The PDK used here is ASAP7 with modified .lib files: the timing, capacitance and power values were changed, while the .lef, .gds and wire RC files are unchanged. All results below are for the modified .lib, and differ from what the original PDK gives.

`src/rtl/llr_frame_collector.sv`:
```
// Collects N = 2**n channel LLRs into a frame register and holds it until the decoder is free.
// Optional macro LLR_SATURATE_EN: store the most-negative LLR as its symmetric counterpart.
module llr_frame_collector #(
    parameter int n = 3,
    parameter int Q = 6
) (
    input  logic                 clk,
    input  logic                 rst_n,
    input  logic [Q-1:0]         llr_in,
    input  logic                 llr_valid,
    input  logic                 llr_first,
    output logic                 llr_ready,
    input  logic                 decoder_busy,
    output logic                 data_valid,
    output logic [(2**n)*Q-1:0]  frame_data,
    output logic                 drop_err
);

    localparam int N  = 2**n;
    // Keep the counter at least one bit wide so n=0 (single-LLR frames) still elaborates.
    localparam int CW = (n > 0) ? n : 1;

    localparam logic [0:0] COLLECT = 1'b0;
    localparam logic [0:0] HOLD    = 1'b1;

    logic [0:0]    state_q, state_d;
    logic [CW-1:0] cnt_q, cnt_d;
    logic          drop_err_q, drop_err_d;

    logic          accept;
    logic [CW-1:0] slot;
    logic          last_slot;
    logic [Q-1:0]  llr_store;

`ifdef LLR_SATURATE_EN
    localparam logic [Q-1:0] MOST_NEG = {1'b1, {(Q-1){1'b0}}};
    localparam logic [Q-1:0] SAT_VAL  = MOST_NEG | {{(Q-1){1'b0}}, 1'b1};

    always_comb begin
        llr_store = (llr_in == MOST_NEG) ? SAT_VAL : llr_in;
    end
`else
    always_comb begin
        llr_store = llr_in;
    end
`endif

    always_comb begin
        accept     = llr_valid && (state_q == COLLECT);
        slot       = llr_first ? '0 : cnt_q;
        last_slot  = (slot == CW'(N-1));
        state_d    = state_q;
        cnt_d      = cnt_q;
        drop_err_d = drop_err_q;

        if (state_q == COLLECT) begin
            if (accept) begin
                cnt_d = slot + CW'(1);
                if (last_slot) begin
                    state_d = HOLD;
                    cnt_d   = '0;
                end
            end
        end else begin
            if (llr_valid) begin
                drop_err_d = 1'b1;
            end
            if (!decoder_busy) begin
                state_d = COLLECT;
                cnt_d   = '0;
            end
        end
    end

    always_ff @(posedge clk or negedge rst_n) begin
        if (!rst_n) begin
            state_q    <= COLLECT;
            cnt_q      <= '0;
            drop_err_q <= 1'b0;
        end else begin
            state_q    <= state_d;
            cnt_q      <= cnt_d;
            drop_err_q <= drop_err_d;
        end
    end

    // One register per slot; only the addressed slot loads on an accept.
    generate
        for (genvar gi = 0; gi < N; gi++) begin : g_slot
            logic [Q-1:0] slot_q, slot_d;

            always_comb begin
                slot_d = slot_q;
                if (accept && (slot == CW'(gi))) begin
                    slot_d = llr_store;
                end
            end

            always_ff @(posedge clk or negedge rst_n) begin
                if (!rst_n) begin
                    slot_q <= '0;
                end else begin
                    slot_q <= slot_d;
                end
            end

            assign frame_data[gi*Q +: Q] = slot_q;
        end
    endgenerate

    assign llr_ready  = (state_q == COLLECT);
    assign data_valid = (state_q == HOLD);
    assign drop_err   = drop_err_q;

endmodule

```
`config.mk`:
```
export PLATFORM = asap7
export DESIGN_NAME = llr_frame_collector
export DESIGN_NICKNAME = d
export VERILOG_FILES = /design/src/rtl/llr_frame_collector.sv
export SDC_FILE = /design/constraint.sdc
export NUM_CORES = 1
export LEC_CHECK = 0
export CELL_PAD_IN_SITES_DETAIL_PLACEMENT = 2
export CELL_PAD_IN_SITES_GLOBAL_PLACEMENT = 2
export CORE_UTILIZATION = 40
export CORNER = WC
export DETAILED_ROUTE_END_ITERATION = 12
export DONT_BUFFER_PORTS = 1
export PLACE_DENSITY_LB_ADDON = 0.1
export SLEW_MARGIN = 10
export SYNTH_ARGS = -nofsm -noshare
export SYNTH_HDL_FRONTEND = slang
export SYNTH_SLANG_ARGS = --single-unit
export WC_NLDM_LIB_FILES = /design/modified/asap7sc7p5t_AO_RVT_SS_nldm_211120.lib /design/modified/asap7sc7p5t_INVBUF_RVT_SS_nldm_220122.lib /design/modified/asap7sc7p5t_OA_RVT_SS_nldm_211120.lib /design/modified/asap7sc7p5t_SIMPLE_RVT_SS_nldm_211120.lib /design/modified/asap7sc7p5t_SEQ_RVT_SS_nldm_220123.lib
```
`constraint.sdc`:
```
# times in ps, capacitances in fF
create_clock -name clk -period 330 [get_ports clk]
set_input_delay 16.5 -clock clk [delete_from_list [all_inputs] [get_ports clk]]
set_output_delay 16.5 -clock clk [all_outputs]
set_load 2 [all_outputs]
```
`asap7_excerpts/config.mk`:
```
# From asap7/config.mk (excerpt)
# The design's config.mk overrides what is set with ?=.
export DONT_USE_CELLS          = *x1p*_ASAP7* *xp*_ASAP7*
export DONT_USE_CELLS          += SDF* ICG*
export IO_PLACER_H             ?= M4
export IO_PLACER_V             ?= M5
export MIN_ROUTING_LAYER       ?= M2
export MIN_CLK_ROUTING_LAYER   ?= M4
export MAX_ROUTING_LAYER       ?= M7
```
`asap7_excerpts/tech.lef`:
```
# From asap7/lef/asap7_tech_1x_201209.lef (excerpt)
LAYER M1
  TYPE ROUTING ;
  DIRECTION VERTICAL ;
  PITCH 0.036 ;
  WIDTH 0.018 ;
END M1
LAYER M2
  TYPE ROUTING ;
  DIRECTION HORIZONTAL ;
  WIDTH 0.018 ;
  PITCH 0.045 0.036 ;
END M2
LAYER M3
  TYPE ROUTING ;
  DIRECTION VERTICAL ;
  PITCH 0.036 ;
  WIDTH 0.018 ;
END M3
LAYER M4
  TYPE ROUTING ;
  DIRECTION HORIZONTAL ;
  PITCH 0.048 ;
  WIDTH 0.024 ;
END M4
LAYER M5
  TYPE ROUTING ;
  DIRECTION VERTICAL ;
  PITCH 0.048 ;
  WIDTH 0.024 ;
END M5
LAYER M6
  TYPE ROUTING ;
  DIRECTION HORIZONTAL ;
  PITCH 0.064 ;
  WIDTH 0.032 ;
END M6
LAYER M7
  TYPE ROUTING ;
  DIRECTION VERTICAL ;
  PITCH 0.064 ;
  WIDTH 0.032 ;
  TYPE ROUTING ;
  DIRECTION VERTICAL ;
END M7
# From asap7/lef/asap7sc7p5t_28_R_1x_220121a.lef (excerpt)
SITE asap7sc7p5t
  CLASS CORE ;
  SIZE 0.054 BY 0.270 ;
END asap7sc7p5t
```
`asap7_excerpts/setRC.tcl`:
```
# From asap7/setRC.tcl (excerpt)
# Resistance in kohm and capacitance in fF, per um of wire. Final timing uses extracted values instead.
set_layer_rc -layer M2 -resistance 4.62311E-02 -capacitance 1.84542E-01
set_layer_rc -layer M3 -resistance 3.63251E-02 -capacitance 1.53955E-01
set_layer_rc -layer M4 -resistance 2.03083E-02 -capacitance 1.89434E-01
set_layer_rc -layer M5 -resistance 1.93005E-02 -capacitance 1.71593E-01
set_layer_rc -layer M6 -resistance 1.18619E-02 -capacitance 1.76146E-01
set_layer_rc -layer M7 -resistance 1.25311E-02 -capacitance 1.47030E-01
set_wire_rc -signal -resistance 3.23151E-02 -capacitance 1.73323E-01
set_wire_rc -clock -resistance 5.13971E-02 -capacitance 1.44549E-01
```
`asap7_excerpts/modified/cells.lib`:
```
/* Modified .lib (not the original ASAP7 values) */
/* Excerpt of the modified library that the flow read. Cells: for some kinds of gate, the type with
   the most total area after synthesis of run 1. Some cells of the worst setup path after layout of
   run 1 are included. Delay tables are given for some arcs of that path, cut to the rows and
   columns near its slews and loads. Further tables are examples, with their first few index points
   only. All files have the units and conditions of the first. Everything else is left out. */
/* /design/modified/asap7sc7p5t_AO_RVT_SS_nldm_211120.lib (modified) */
library (asap7sc7p5t_AO_RVT_SS_nldm_211120) {
  delay_model : table_lookup;
  capacitive_load_unit (1,ff);
  leakage_power_unit : "1pW";
  time_unit : "1ps";
  voltage_unit : "1V";
  nom_voltage : 0.63;
  lu_table_template (delay_template_7x7_x1) {
    variable_1 : input_net_transition;
    variable_2 : total_output_net_capacitance;
  }
  cell (AO21x1_ASAP7_75t_R) {
    area : 0.08748;
    leakage_power () {
      value : 3239.01;
    }
    pin (Y) {
      direction : output;
      function : "(A1 * A2) + (B)";
      timing () {
        related_pin : "A2";
        timing_sense : positive_unate;
        timing_type : combinational;
        cell_rise (delay_template_7x7_x1) {
          index_1 ("40, 80");
          index_2 ("0.72, 1.44, 2.88");
          values ( \
            "26.7965, 30.8435, 38.2549", \
            "32.5823, 36.706, 44.2513" \
          );
        }
      }
    }
    pin (A1) {
      direction : input;
      capacitance : 0.4682;
      rise_capacitance : 0.4682;
      fall_capacitance : 0.461425;
    }
    pin (A2) {
      direction : input;
      capacitance : 0.480709;
      rise_capacitance : 0.480493;
      fall_capacitance : 0.480709;
    }
    pin (B) {
      direction : input;
      capacitance : 0.481518;
      rise_capacitance : 0.47806;
      fall_capacitance : 0.481518;
    }
  }
}
/* /design/modified/asap7sc7p5t_INVBUF_RVT_SS_nldm_220122.lib (modified) */
library (asap7sc7p5t_INVBUF_RVT_SS_nldm_211120) {
  lu_table_template (delay_template_7x7_x1) {
    variable_1 : input_net_transition;
    variable_2 : total_output_net_capacitance;
  }
  cell (BUFx2_ASAP7_75t_R) {
    area : 0.0729;
    leakage_power () {
      value : 3356.9;
    }
    pin (Y) {
      direction : output;
      function : "A";
      timing () {
        related_pin : "A";
        timing_sense : positive_unate;
        timing_type : combinational;
        cell_fall (delay_template_7x7_x1) {
          index_1 ("10, 20, 40");
          index_2 ("2.88, 5.76, 11.52, 23.04");
          values ( \
            "21.4039, 26.3877, 35.5078, 53.2082", \
            "23.6924, 28.6695, 37.8058, 55.5245", \
            "28.1267, 33.084, 42.1255, 59.8029" \
          );
        }
      }
    }
    pin (A) {
      direction : input;
      capacitance : 0.55715;
      rise_capacitance : 0.55715;
      fall_capacitance : 0.557013;
    }
  }
  cell (INVx1_ASAP7_75t_R) {
    area : 0.04374;
    leakage_power () {
      value : 1046.59;
    }
    pin (Y) {
      direction : output;
      function : "!A";
    }
    pin (A) {
      direction : input;
      capacitance : 0.572978;
      rise_capacitance : 0.572978;
      fall_capacitance : 0.572331;
    }
  }
  cell (INVx2_ASAP7_75t_R) {
    area : 0.05832;
    pin (Y) {
      direction : output;
      function : "!A";
      timing () {
        related_pin : "A";
        timing_sense : negative_unate;
        timing_type : combinational;
        cell_rise (delay_template_7x7_x1) {
          index_1 ("40, 80");
          index_2 ("5.76, 11.52");
          values ( \
            "29.2932, 44.1462", \
            "39.7736, 56.6482" \
          );
        }
      }
    }
    pin (A) {
      direction : input;
      capacitance : 1.09827;
      rise_capacitance : 1.09827;
      fall_capacitance : 1.09657;
    }
  }
}
/* /design/modified/asap7sc7p5t_OA_RVT_SS_nldm_211120.lib (modified) */
library (asap7sc7p5t_OA_RVT_SS_nldm_211120) {
  lu_table_template (delay_template_7x7_x1) {
    variable_1 : input_net_transition;
    variable_2 : total_output_net_capacitance;
  }
  power_lut_template (power_template_7x7_x1) {
    variable_1 : input_transition_time;
    variable_2 : total_output_net_capacitance;
  }
  cell (OA21x2_ASAP7_75t_R) {
    area : 0.10206;
    leakage_power () {
      value : 3094.64;
    }
    pin (Y) {
      direction : output;
      function : "(A1 * B) + (A2 * B)";
      timing () {
        related_pin : "A1";
        timing_sense : positive_unate;
        timing_type : combinational;
        cell_rise (delay_template_7x7_x1) {
          index_1 ("5, 10");
          index_2 ("1.44, 2.88, 5.76");
          values ( \
            "25.3657, 30.2396, 38.7463", \
            "26.6519, 31.5324, 40.042" \
          );
        }
      }
      internal_power () {
        related_pin : "B";
        when : "(!A1 * A2)";
        rise_power (power_template_7x7_x1) {
          index_1 ("5, 10");
          index_2 ("1.44, 2.88");
          values ( \
            "0.210611, 0.219863", \
            "0.207664, 0.21659" \
          );
        }
      }
    }
    pin (A1) {
      direction : input;
      capacitance : 0.389884;
      rise_capacitance : 0.386332;
      fall_capacitance : 0.389884;
    }
    pin (A2) {
      direction : input;
      capacitance : 0.412622;
      rise_capacitance : 0.412622;
      fall_capacitance : 0.41203;
    }
    pin (B) {
      direction : input;
      capacitance : 0.404022;
      rise_capacitance : 0.404022;
      fall_capacitance : 0.399416;
    }
  }
}
/* /design/modified/asap7sc7p5t_SIMPLE_RVT_SS_nldm_211120.lib (modified) */
library (asap7sc7p5t_SIMPLE_RVT_SS_nldm_211120) {
  lu_table_template (delay_template_7x7_x1) {
    variable_1 : input_net_transition;
    variable_2 : total_output_net_capacitance;
  }
  power_lut_template (power_template_7x7_x1) {
    variable_1 : input_transition_time;
    variable_2 : total_output_net_capacitance;
  }
  cell (AND3x1_ASAP7_75t_R) {
    area : 0.08748;
    leakage_power () {
      value : 2638.65;
    }
    pin (Y) {
      direction : output;
      function : "(A * B * C)";
      timing () {
        related_pin : "A";
        timing_sense : positive_unate;
        timing_type : combinational;
        cell_rise (delay_template_7x7_x1) {
          index_1 ("5, 10, 20");
          index_2 ("0.72, 1.44");
          values ( \
            "30.0976, 35.5728", \
            "31.2337, 36.6766", \
            "33.8379, 39.2968" \
          );
        }
      }
    }
    pin (A) {
      direction : input;
      capacitance : 0.449908;
      rise_capacitance : 0.448578;
      fall_capacitance : 0.449908;
    }
    pin (B) {
      direction : input;
      capacitance : 0.419129;
      rise_capacitance : 0.419129;
      fall_capacitance : 0.411627;
    }
    pin (C) {
      direction : input;
      capacitance : 0.418481;
      rise_capacitance : 0.418481;
      fall_capacitance : 0.409529;
    }
  }
  cell (NAND2x1_ASAP7_75t_R) {
    area : 0.08748;
    leakage_power () {
      value : 1815.42;
    }
    pin (Y) {
      direction : output;
      function : "(!A) + (!B)";
      timing () {
        related_pin : "A";
        timing_sense : negative_unate;
        timing_type : combinational;
        cell_rise (delay_template_7x7_x1) {
          index_1 ("20, 40, 80");
          index_2 ("2.88, 5.76, 11.52");
          values ( \
            "33.4959, 51.5407, 87.3091", \
            "40.8539, 58.5422, 94.4163", \
            "54.6336, 73.417, 109.4" \
          );
        }
      }
      internal_power () {
        related_pin : "B";
        rise_power (power_template_7x7_x1) {
          index_1 ("5, 10");
          index_2 ("0.72, 1.44");
          values ( \
            "0.243089, 0.250693", \
            "0.233106, 0.242626" \
          );
        }
      }
    }
    pin (A) {
      direction : input;
      capacitance : 0.980393;
      rise_capacitance : 0.980393;
      fall_capacitance : 0.945965;
    }
    pin (B) {
      direction : input;
      capacitance : 0.979911;
      rise_capacitance : 0.979813;
      fall_capacitance : 0.979911;
    }
  }
  cell (NOR2x1_ASAP7_75t_R) {
    area : 0.08748;
    leakage_power () {
      value : 1609.51;
    }
    pin (Y) {
      direction : output;
      function : "(!A * !B)";
      timing () {
        related_pin : "A";
        timing_sense : negative_unate;
        timing_type : combinational;
        cell_fall (delay_template_7x7_x1) {
          index_1 ("40, 80");
          index_2 ("0.72, 1.44, 2.88");
          values ( \
            "24.605, 29.4787, 37.3986", \
            "33.8856, 40.4359, 51.1642" \
          );
        }
      }
    }
    pin (A) {
      direction : input;
      capacitance : 0.930803;
      rise_capacitance : 0.903961;
      fall_capacitance : 0.930803;
    }
    pin (B) {
      direction : input;
      capacitance : 0.946097;
      rise_capacitance : 0.946097;
      fall_capacitance : 0.944392;
    }
  }
  cell (OR5x1_ASAP7_75t_R) {
    area : 0.11664;
    leakage_power () {
      value : 1964.16;
    }
    pin (Y) {
      direction : output;
      function : "(A) + (B) + (C) + (D) + (E)";
      timing () {
        related_pin : "A";
        timing_sense : positive_unate;
        timing_type : combinational;
        cell_rise (delay_template_7x7_x1) {
          index_1 ("5, 10, 20");
          index_2 ("0.72, 1.44");
          values ( \
            "17.5704, 21.3386", \
            "18.9004, 22.672", \
            "21.6984, 25.4513" \
          );
        }
      }
    }
    pin (A) {
      direction : input;
      capacitance : 0.468566;
      rise_capacitance : 0.468566;
      fall_capacitance : 0.466547;
    }
    pin (B) {
      direction : input;
      capacitance : 0.421697;
      rise_capacitance : 0.415648;
      fall_capacitance : 0.421697;
    }
    pin (C) {
      direction : input;
      capacitance : 0.420198;
      rise_capacitance : 0.412324;
      fall_capacitance : 0.420198;
    }
    pin (D) {
      direction : input;
      capacitance : 0.42144;
      rise_capacitance : 0.412165;
      fall_capacitance : 0.42144;
    }
    pin (E) {
      direction : input;
      capacitance : 0.45752;
      rise_capacitance : 0.447285;
      fall_capacitance : 0.45752;
    }
  }
  cell (TIEHIx1_ASAP7_75t_R) {
    area : 0.04374;
    leakage_power () {
      value : 2.03134;
    }
    pin (H) {
      direction : output;
      function : "1";
    }
  }
}
/* /design/modified/asap7sc7p5t_SEQ_RVT_SS_nldm_220123.lib (modified) */
library (asap7sc7p5t_SEQ_RVT_SS_nldm_220123) {
  lu_table_template (delay_template_7x7) {
    variable_1 : input_net_transition;
    variable_2 : total_output_net_capacitance;
  }
  power_lut_template (passive_power_template_7x1) {
    variable_1 : input_transition_time;
  }
  cell (DFFASRHQNx1_ASAP7_75t_R) {
    area : 0.37908;
    leakage_power () {
      value : 7848.6;
    }
    pin (QN) {
      direction : output;
      function : "IQN";
      timing () {
        related_pin : "CLK";
        timing_sense : non_unate;
        timing_type : rising_edge;
        cell_fall (delay_template_7x7) {
          index_1 ("20, 40");
          index_2 ("5.76, 11.52, 23.04");
          values ( \
            "113.081, 141.514, 192.111", \
            "119.084, 147.548, 198.128" \
          );
        }
      }
    }
    pin (CLK) {
      direction : input;
      capacitance : 0.329826;
      rise_capacitance : 0.329826;
      fall_capacitance : 0.329381;
      internal_power () {
        when : "(!D * !RESETN * !SETN * !QN)";
        rise_power (passive_power_template_7x1) {
          index_1 ("5, 10, 20");
          values ( \
            "0.362978, 0.36029, 0.356032" \
          );
        }
      }
    }
    pin (D) {
      direction : input;
      capacitance : 0.401136;
      rise_capacitance : 0.401136;
      fall_capacitance : 0.396487;
    }
    pin (RESETN) {
      direction : input;
      capacitance : 0.535059;
      rise_capacitance : 0.535059;
      fall_capacitance : 0.53281;
    }
    pin (SETN) {
      direction : input;
      capacitance : 0.780072;
      rise_capacitance : 0.780072;
      fall_capacitance : 0.779684;
    }
    ff (IQN,IQNN) {
      clear : "!SETN";
      clocked_on : "CLK";
      next_state : "!D";
      preset : "!RESETN";
    }
  }
}
```
The following results are with the modified .lib, not the original.
# The excerpt's cells in the synthesized netlist of run 1
[synth_cells_by_type]
columns = ["cell", "count", "total_area_um2"]
rows = [
  ["DFFASRHQNx1", 53, 20.091],
  ["NAND2x1", 35, 3.062],
  ["OA21x2", 30, 3.062],
  ["INVx1", 54, 2.362],
  ["BUFx2", 31, 2.260],
  ["AO21x1", 25, 2.187],
  ["AND3x1", 14, 1.225],
  ["NOR2x1", 7, 0.612],
  ["OR5x1", 3, 0.350],
  ["INVx2", 1, 0.058],
  ["TIEHIx1", 1, 0.044],
  ["types not in the excerpt (10)", 18, 2.041],
  ["all cells", 272, 37.354],
]

# Slew, load and delay along the final worst setup path of run 1
# Extracted parasitics: loads include the wires, and delays are computed at the effective capacitance, not at the whole load.
[layout_path_start]
path_kind = "reg2reg"
launch_clock_arrival_ps = 48.6
[layout_path_arcs]
columns = ["cell", "arc", "edges", "wire_delay_in_ps", "input_transition_ps", "fanout", "load_cap_fF", "arc_delay_ps"]
rows = [
  ["DFFASRHQNx1", "CLK->QN", "rise->fall", 0.0, 37.3, 8, 6.00, 119.4],
  ["INVx2", "A->Y", "fall->rise", 0.1, 79.0, 7, 6.58, 41.5],
  ["NOR2x1", "A->Y", "rise->fall", 0.3, 53.0, 1, 0.60, 26.7],
  ["BUFx2", "A->Y", "fall->fall", 0.0, 24.2, 15, 8.96, 34.1],
  ["NAND2x1", "A->Y", "fall->rise", 1.4, 34.8, 6, 4.02, 45.8],
  ["AO21x1", "A2->Y", "rise->rise", 0.4, 68.3, 1, 0.60, 30.2],
]
[layout_path_end]
t_arrival_ps = 348.7
t_required_ps = 359.0
path_slack_ps = 10.4

The following results are with the modified .lib, not the original.
==> results.toml, run 1 <==
[die]
initial_core_util = 0.411
ioPinCount = 62
fp.dieH_um = 11.7
dieArea_um2 = 136
die_width_um = 11.7
fp.coreArea_um2 = 90.8
rows = 35

[grt]
grt_max_degree = 54
track_usage = 0.0723
grt_pass1_vias = 2284
grt_pass1_wl_um = 1230
overflow = 0

[outcome]
failed_checks = "hold timing"
status = "finished with violations"

[worst_setup_path]
worst_r2r_path_depth = 5
slowest_stage = "DFFASRHQNx1"
critPathKind = "flip-flop to flip-flop"
slowest_delay_ps = 119
worstSetupEndpointType = "flip-flop"
worst_ep_arrival_time_ps = 349
required_ps = 359
path_max_fanout = 15
worstPathCellList = "INVx2 -> NOR2x1 -> BUFx2 -> NAND2x1 -> AO21x1"
start_kind = "flip-flop"

[timing]
rsz0062_at_grt = "false"
whs_ps = -0.960
setup_tns_ps = 0
fin_skew_ps = 4.79
fmaxAchievable_mhz = 3130
fin_crit_ps = 320
slew_headroom = 0.399
period_share = 0.969
finalSetupViolCount = 0
finalWorstSetupSlack_ps = 10.4
hold_violations = 2
worstMarginPinSlew_ps = 192
report.final.slew_viol_count = 0

[yosys]
synthDistinctLibCells = 21
synthAdderAreaFrac = 0
ys.flop_type = "DFFASRHQNx1"
yosys_warnings = 1
syn_inst = 272
ys_seq_area_frac = 0.538
synth-xor-area-share = 0
synth_top_area_frac = 0.538
synth_area_per_cell_um2 = 0.137
synth-async-reset-ratio = 1.00
ys_ff_latch = 53
synth-simple-area-share = 0.161
synth_comb_area_leader = "simple AND/OR/NAND/NOR gates"
synthTopCellsByArea = "DFFASRHQNx1 54%, NAND2x1 8.2%, OA21x2 8.2%"
syn_area_um2 = 37.4
synth-compound-area-share = 0.150
synth_top_area_cell = "DFFASRHQNx1"

[cells_and_area]
syn2layout_area_growth_pct = 12.0
seq_area_um2 = 20.1
diodes = 0
layout_commonest_cell = "INVx1"
final_cell_mix = "54 x INVx1, 53 x DFFASRHQNx1, 53 x TIEHIx1, 42 x BUFx2, 35 x NAND2x1"
final_nets = 340
multi_input_area_um2 = 11.6
num-fill-cells = 640
drive_gt1_frac = 0.252

[clock_network]
cts_root_buf = "BUFx2"
htree_levels = 2
cts_buffers = 5
cts_buffer_depth = 2
clock_sinks = 53
insertion_delay_ps = 49
postCtsSetupBuffers = 0
cts_tree = "done"
clk_pin_slew_ps = 40

[placed_design]
numPortBuffers = 0
place_worst_setup_slack_ps = 13.3
hpwl_um = 519
place.gp.congestion = 0.569

[routing]
drt_iter0_drc = 40
wl_per_cell_um = 1.96
detail-route-antenna-nets = 0
wl_um = 785
drcViolationCount = 0
dr.pass1.iters = 3
viasPerCell = 5.94
vias = 2377

[pwr]
power_density_mw_per_mm2 = 16700
leakagePower_nw = 613
ir_drop_mv = 3.71
power_uw = 700

[flow_run]
drv_cap = 0

[hold_path]
hp-class = "input pin to asynchronous set/reset pin"
==> final cells by class <==
type / instances / area share
multi-input cells: 124 / 0.277
repair buffers: 37 / 0.0645
clock buffers: 8 / 0.0157
inverters: 55 / 0.0579
flip-flops and latches: 53 / 0.480
tie cells: 53 / 0.0554
well taps: 70 / 0.0488
==> final timing paths <==
kind                                      from                  end  slack [ps]
max                                 data_valid  g_slot[6].slot_q[2]          10
min                                      rst_n  g_slot[2].slot_q[3]          -1
max reg2reg                         data_valid  g_slot[6].slot_q[2]          10
min reg2reg                g_slot[4].slot_q[5]  g_slot[4].slot_q[5]          87
max in group asynchronous                rst_n  g_slot[6].slot_q[5]         277
min in group clk                     llr_first  g_slot[3].slot_q[1]           4
==> cell usage after synthesis, types with 2 or more instances <==
library cell  number
BUFx6f             4
AND3x1            14
INVx1             54
NAND2x1           35
DFFASRHQNx1       53
BUFx3              4
AO21x1            25
OR4x2              2
BUFx2             31
NOR2x1             7
OA211x2            2
OA21x2            30
OR5x1              3
==> sequential cells by signal, indices dropped and copies added (netlist names) <==
signal,count
cnt_q,3
data_valid,1
drop_err,1
g_slot.slot_q,48
==> repair_timing <==
item | CTS | global route
resized for setup | 0 | 0
endpoints found under the hold margin | 106 | 1
hold buffers | 28 | 1
==> per-stage QoR <==
stage | cell area (um2) | hold slack [ps] | std cells | util
5_1_grt | 41.8 | 0.744 | 400 | 0.461
2_1_floorplan | 39.6 | -8.08 | 324 | -
3_5_place_dp | 39.1 | -6.41 | 363 | 0.430
6_report | 41.8 | -0.960 | 400 | 0.461
3_3_place_gp | 39.1 | -6.52 | 363 | 0.430
4_1_cts | 41.8 | 2.72 | 399 | 0.460
==> worst max-delay path, delay by kind of cell, from the launching register on <==
kind                   cells  cell delay, ps
flip-flops                 1             119
AO/OA/AOI/OAI              1              30
buffers and inverters      2              76
AND/OR/NAND/NOR            2              73
==> layer usage <==
layer | part of all wire | up-vias | global-route usage | wire, um
M1 | - | 876 | - | -
M2 | 0.43 | 1366 | 0.165 | 334
M3 | 0.46 | 93 | 0.141 | 365
M4 | 0.062 | 42 | 0.0248 | 49
M5 | 0.045 | 0 | 0.0242 | 35
M6 | 0 | 0 | 0 | 0
M7 | 0 | - | 0 | 0
==> where the power goes <==
part,total [mW],switching (mW),internal [mW]
clock network,0.0731,0.0380,0.0351
logic,0.217,0.0911,0.126
registers,0.410,0.0353,0.374
==> cells by family (layout without fill, tap and decap cells) <==
logic type / count (synthesis) / count (layout)
compound gates: 58 / 58
flops: 53 / 53
buf+inv: 94 / 100
simple gates: 66 / 66
other cells: 1 / 53
No activity file was read; power rests on OpenSTA's default activity.
==> run 2: changes to the inputs <==
--- a/config.mk
+++ b/config.mk
@@ -11,6 +11,7 @@
 export CORNER = WC
 export DETAILED_ROUTE_END_ITERATION = 12
 export DONT_BUFFER_PORTS = 1
+export GPL_TIMING_DRIVEN = 0
 export PLACE_DENSITY_LB_ADDON = 0.1
 export SLEW_MARGIN = 10
 export SYNTH_ARGS = -nofsm -noshare
The following results are with the modified .lib, not the original.
==> results.toml, run 2 (synthesized netlist as in run 1, its figures left out) <==
[worst_setup_path]
start_kind = "flip-flop"
worst_r2r_path_depth = 5
path_max_fanout = 8
crit_family = "flip-flops"
reg2reg_to = "g_slot[2].slot_q[4]"
slowest_delay_ps = 131
critPathBufInv = 1
crit-reg2reg-launch = "data_valid"
slowest_stage = "DFFASRHQNx1"
worstPathCellList = "NAND2x1 -> OR5x1 -> BUFx3 -> NAND2x1 -> OA21x2"
required_ps = 355
worstSetupEndpointType = "flip-flop"
crit_top_cell = "NAND2x1"
critPathKind = "flip-flop to flip-flop"
worst_ep_arrival_time_ps = 353
r2r_slack_ps = 3

[flow_run]
drv_cap = 0

[timing]
rsz0062_at_grt = "true"
worstMarginPinSlew_ps = 191
fmaxAchievable_mhz = 3050
hold_violations = 0
slew_headroom = 0.402
period_share = 0.992
fin_skew_ps = 4.49
finalSetupViolCount = 0
report.final.slew_viol_count = 0
setup_tns_ps = 0
fin_crit_ps = 327

[cells_and_area]
drive_gt1_frac = 0.324
syn2layout_area_growth_pct = 18.4
largest_register = "g_slot.slot_q"
design_area_um2 = 44.2
layout_commonest_cell = "INVx1"
final_cell_mix = "54 x INVx1, 53 x DFFASRHQNx1, 53 x TIEHIx1, 51 x BUFx2, 30 x OA21x2"
num-fill-cells = 626
final_nets = 360
largest_register_ffs = 48
diodes = 0
instances_no_fill = 419
reg.largest.list = "g_slot.slot_q: 48 flops, cnt_q: 3 flops"

[pwr]
ir_drop_mv = 3.77
power_density_mw_per_mm2 = 16400
leakagePower_nw = 702
p_clk_frac = 0.087
intPower_uw = 550
combPwrFrac = 0.338
power_uw = 723
netSwitchingFraction = 0.238
pwr-share-seq = 0.575
p_switching_uw = 172

[routing]
drt_iter0_drc = 39
detail-route-antenna-nets = 0
drcViolationCount = 0
viasPerCell = 5.93
vias = 2483
wl_um = 832
wl_per_cell_um = 1.99
dr.pass1.iters = 3

[clock_network]
cts_buffer_depth = 2
cts_tree = "done"
htree_levels = 2
cts_buffers = 5
insertion_delay_ps = 48
clock_sinks = 53
cts_root_buf = "BUFx2"
clk_pin_slew_ps = 37

[die]
initial_core_util = 0.411
rows = 35
ioPinCount = 62
fp.dieH_um = 11.7
fp.coreArea_um2 = 90.8
dieArea_um2 = 136
die_width_um = 11.7

[grt]
grt_pass1_wl_um = 1330
overflow = 0
track_usage = 0.0776
grt_pass1_vias = 2549
grt_max_degree = 54
use_m3 = 0.163
top_usage_layer = "M2"
grtUsagem2 = 0.169
grtUsagem4 = 0.0248

[placed_design]
dp.cells = 394
place_area_um2 = 41.7
numPortBuffers = 0
place.gp.congestion = 0.541
hpwl_um = 553

[hold_path]
hp-class = "input pin to asynchronous set/reset pin"

[outcome]
status = "completed"
-- run 2: cell type report --
class / count / area (um2) / area share
Inverter: 55 / 2.43 / 0.0551
Timing Repair Buffer: 42 / 3.21 / 0.0725
Tie cell: 53 / 2.32 / 0.0524
Buffer: 15 / 1.36 / 0.0307
Clock buffer: 7 / 0.525 / 0.0119
Multi-Input combinational cell: 124 / 12.2 / 0.277
Tap cell: 70 / 2.04 / 0.0462
Sequential cell: 53 / 20.1 / 0.454
-- run 2: how the worst max path moves through the flow --
stage / end / depth (start not counted) / slack, ps / start
floorplan: g_slot[1].slot_q[1] / 6 / 10 / data_valid
global placement: g_slot[7].slot_q[3] / 6 / -24 / data_valid
detailed placement: g_slot[7].slot_q[4] / 6 / -23 / data_valid
CTS: g_slot[4].slot_q[2] / 5 / -7 / data_valid
global route: g_slot[2].slot_q[3] / 5 / -10 / data_valid
finish: g_slot[2].slot_q[4] / 5 / 3 / data_valid
-- run 2: worst register-to-register path: stages, from the launching register on --
cell	delay [ps]
DFFASRHQNx1	131
NAND2x1	36
OR5x1	67
BUFx3	27
NAND2x1	17
OA21x2	28
-- run 2: per-layer routing --
layer | wire [um] | up-vias
M6 | 0 | 0
M7 | 0 | -
M2 | 310 | 1399
M4 | 71 | 39
M3 | 413 | 130
M5 | 37 | 0
M1 | - | 915
-- run 2: stage by stage --
stage / util / hold slack (ps) / setup slack [ps]
final: 0.487 / 2.26 / 2.62
after global routing: 0.487 / 0.492 / -10.0
after CTS: 0.487 / 0.0890 / -7.10
after detailed placement: 0.459 / -6.36 / -22.6
after global placement: 0.459 / -6.76 / -23.7
after floorplan: - / -8.08 / 9.83
-- run 2: power by group through the flow --
stage	Clock (mW)	Sequential [mW]	Combinational, mW
CTS	0.0654	0.416	0.256
finish	0.0630	0.416	0.244
global placement	0	0.418	0.263
detailed placement	0	0.420	0.266
global route	0.0690	0.420	0.257
floorplan	0	0.413	0.250
-- run 2: timing repair --
action                                  in CTS  in global routing
hold buffers                                26                  0
resized for setup                           19                  5
endpoints found under the setup margin      33                 32
hold endpoints to repair                   105                  0
pin swaps                                    6                  6
setup buffers                               12                  2
gates cloned                                 2                  0
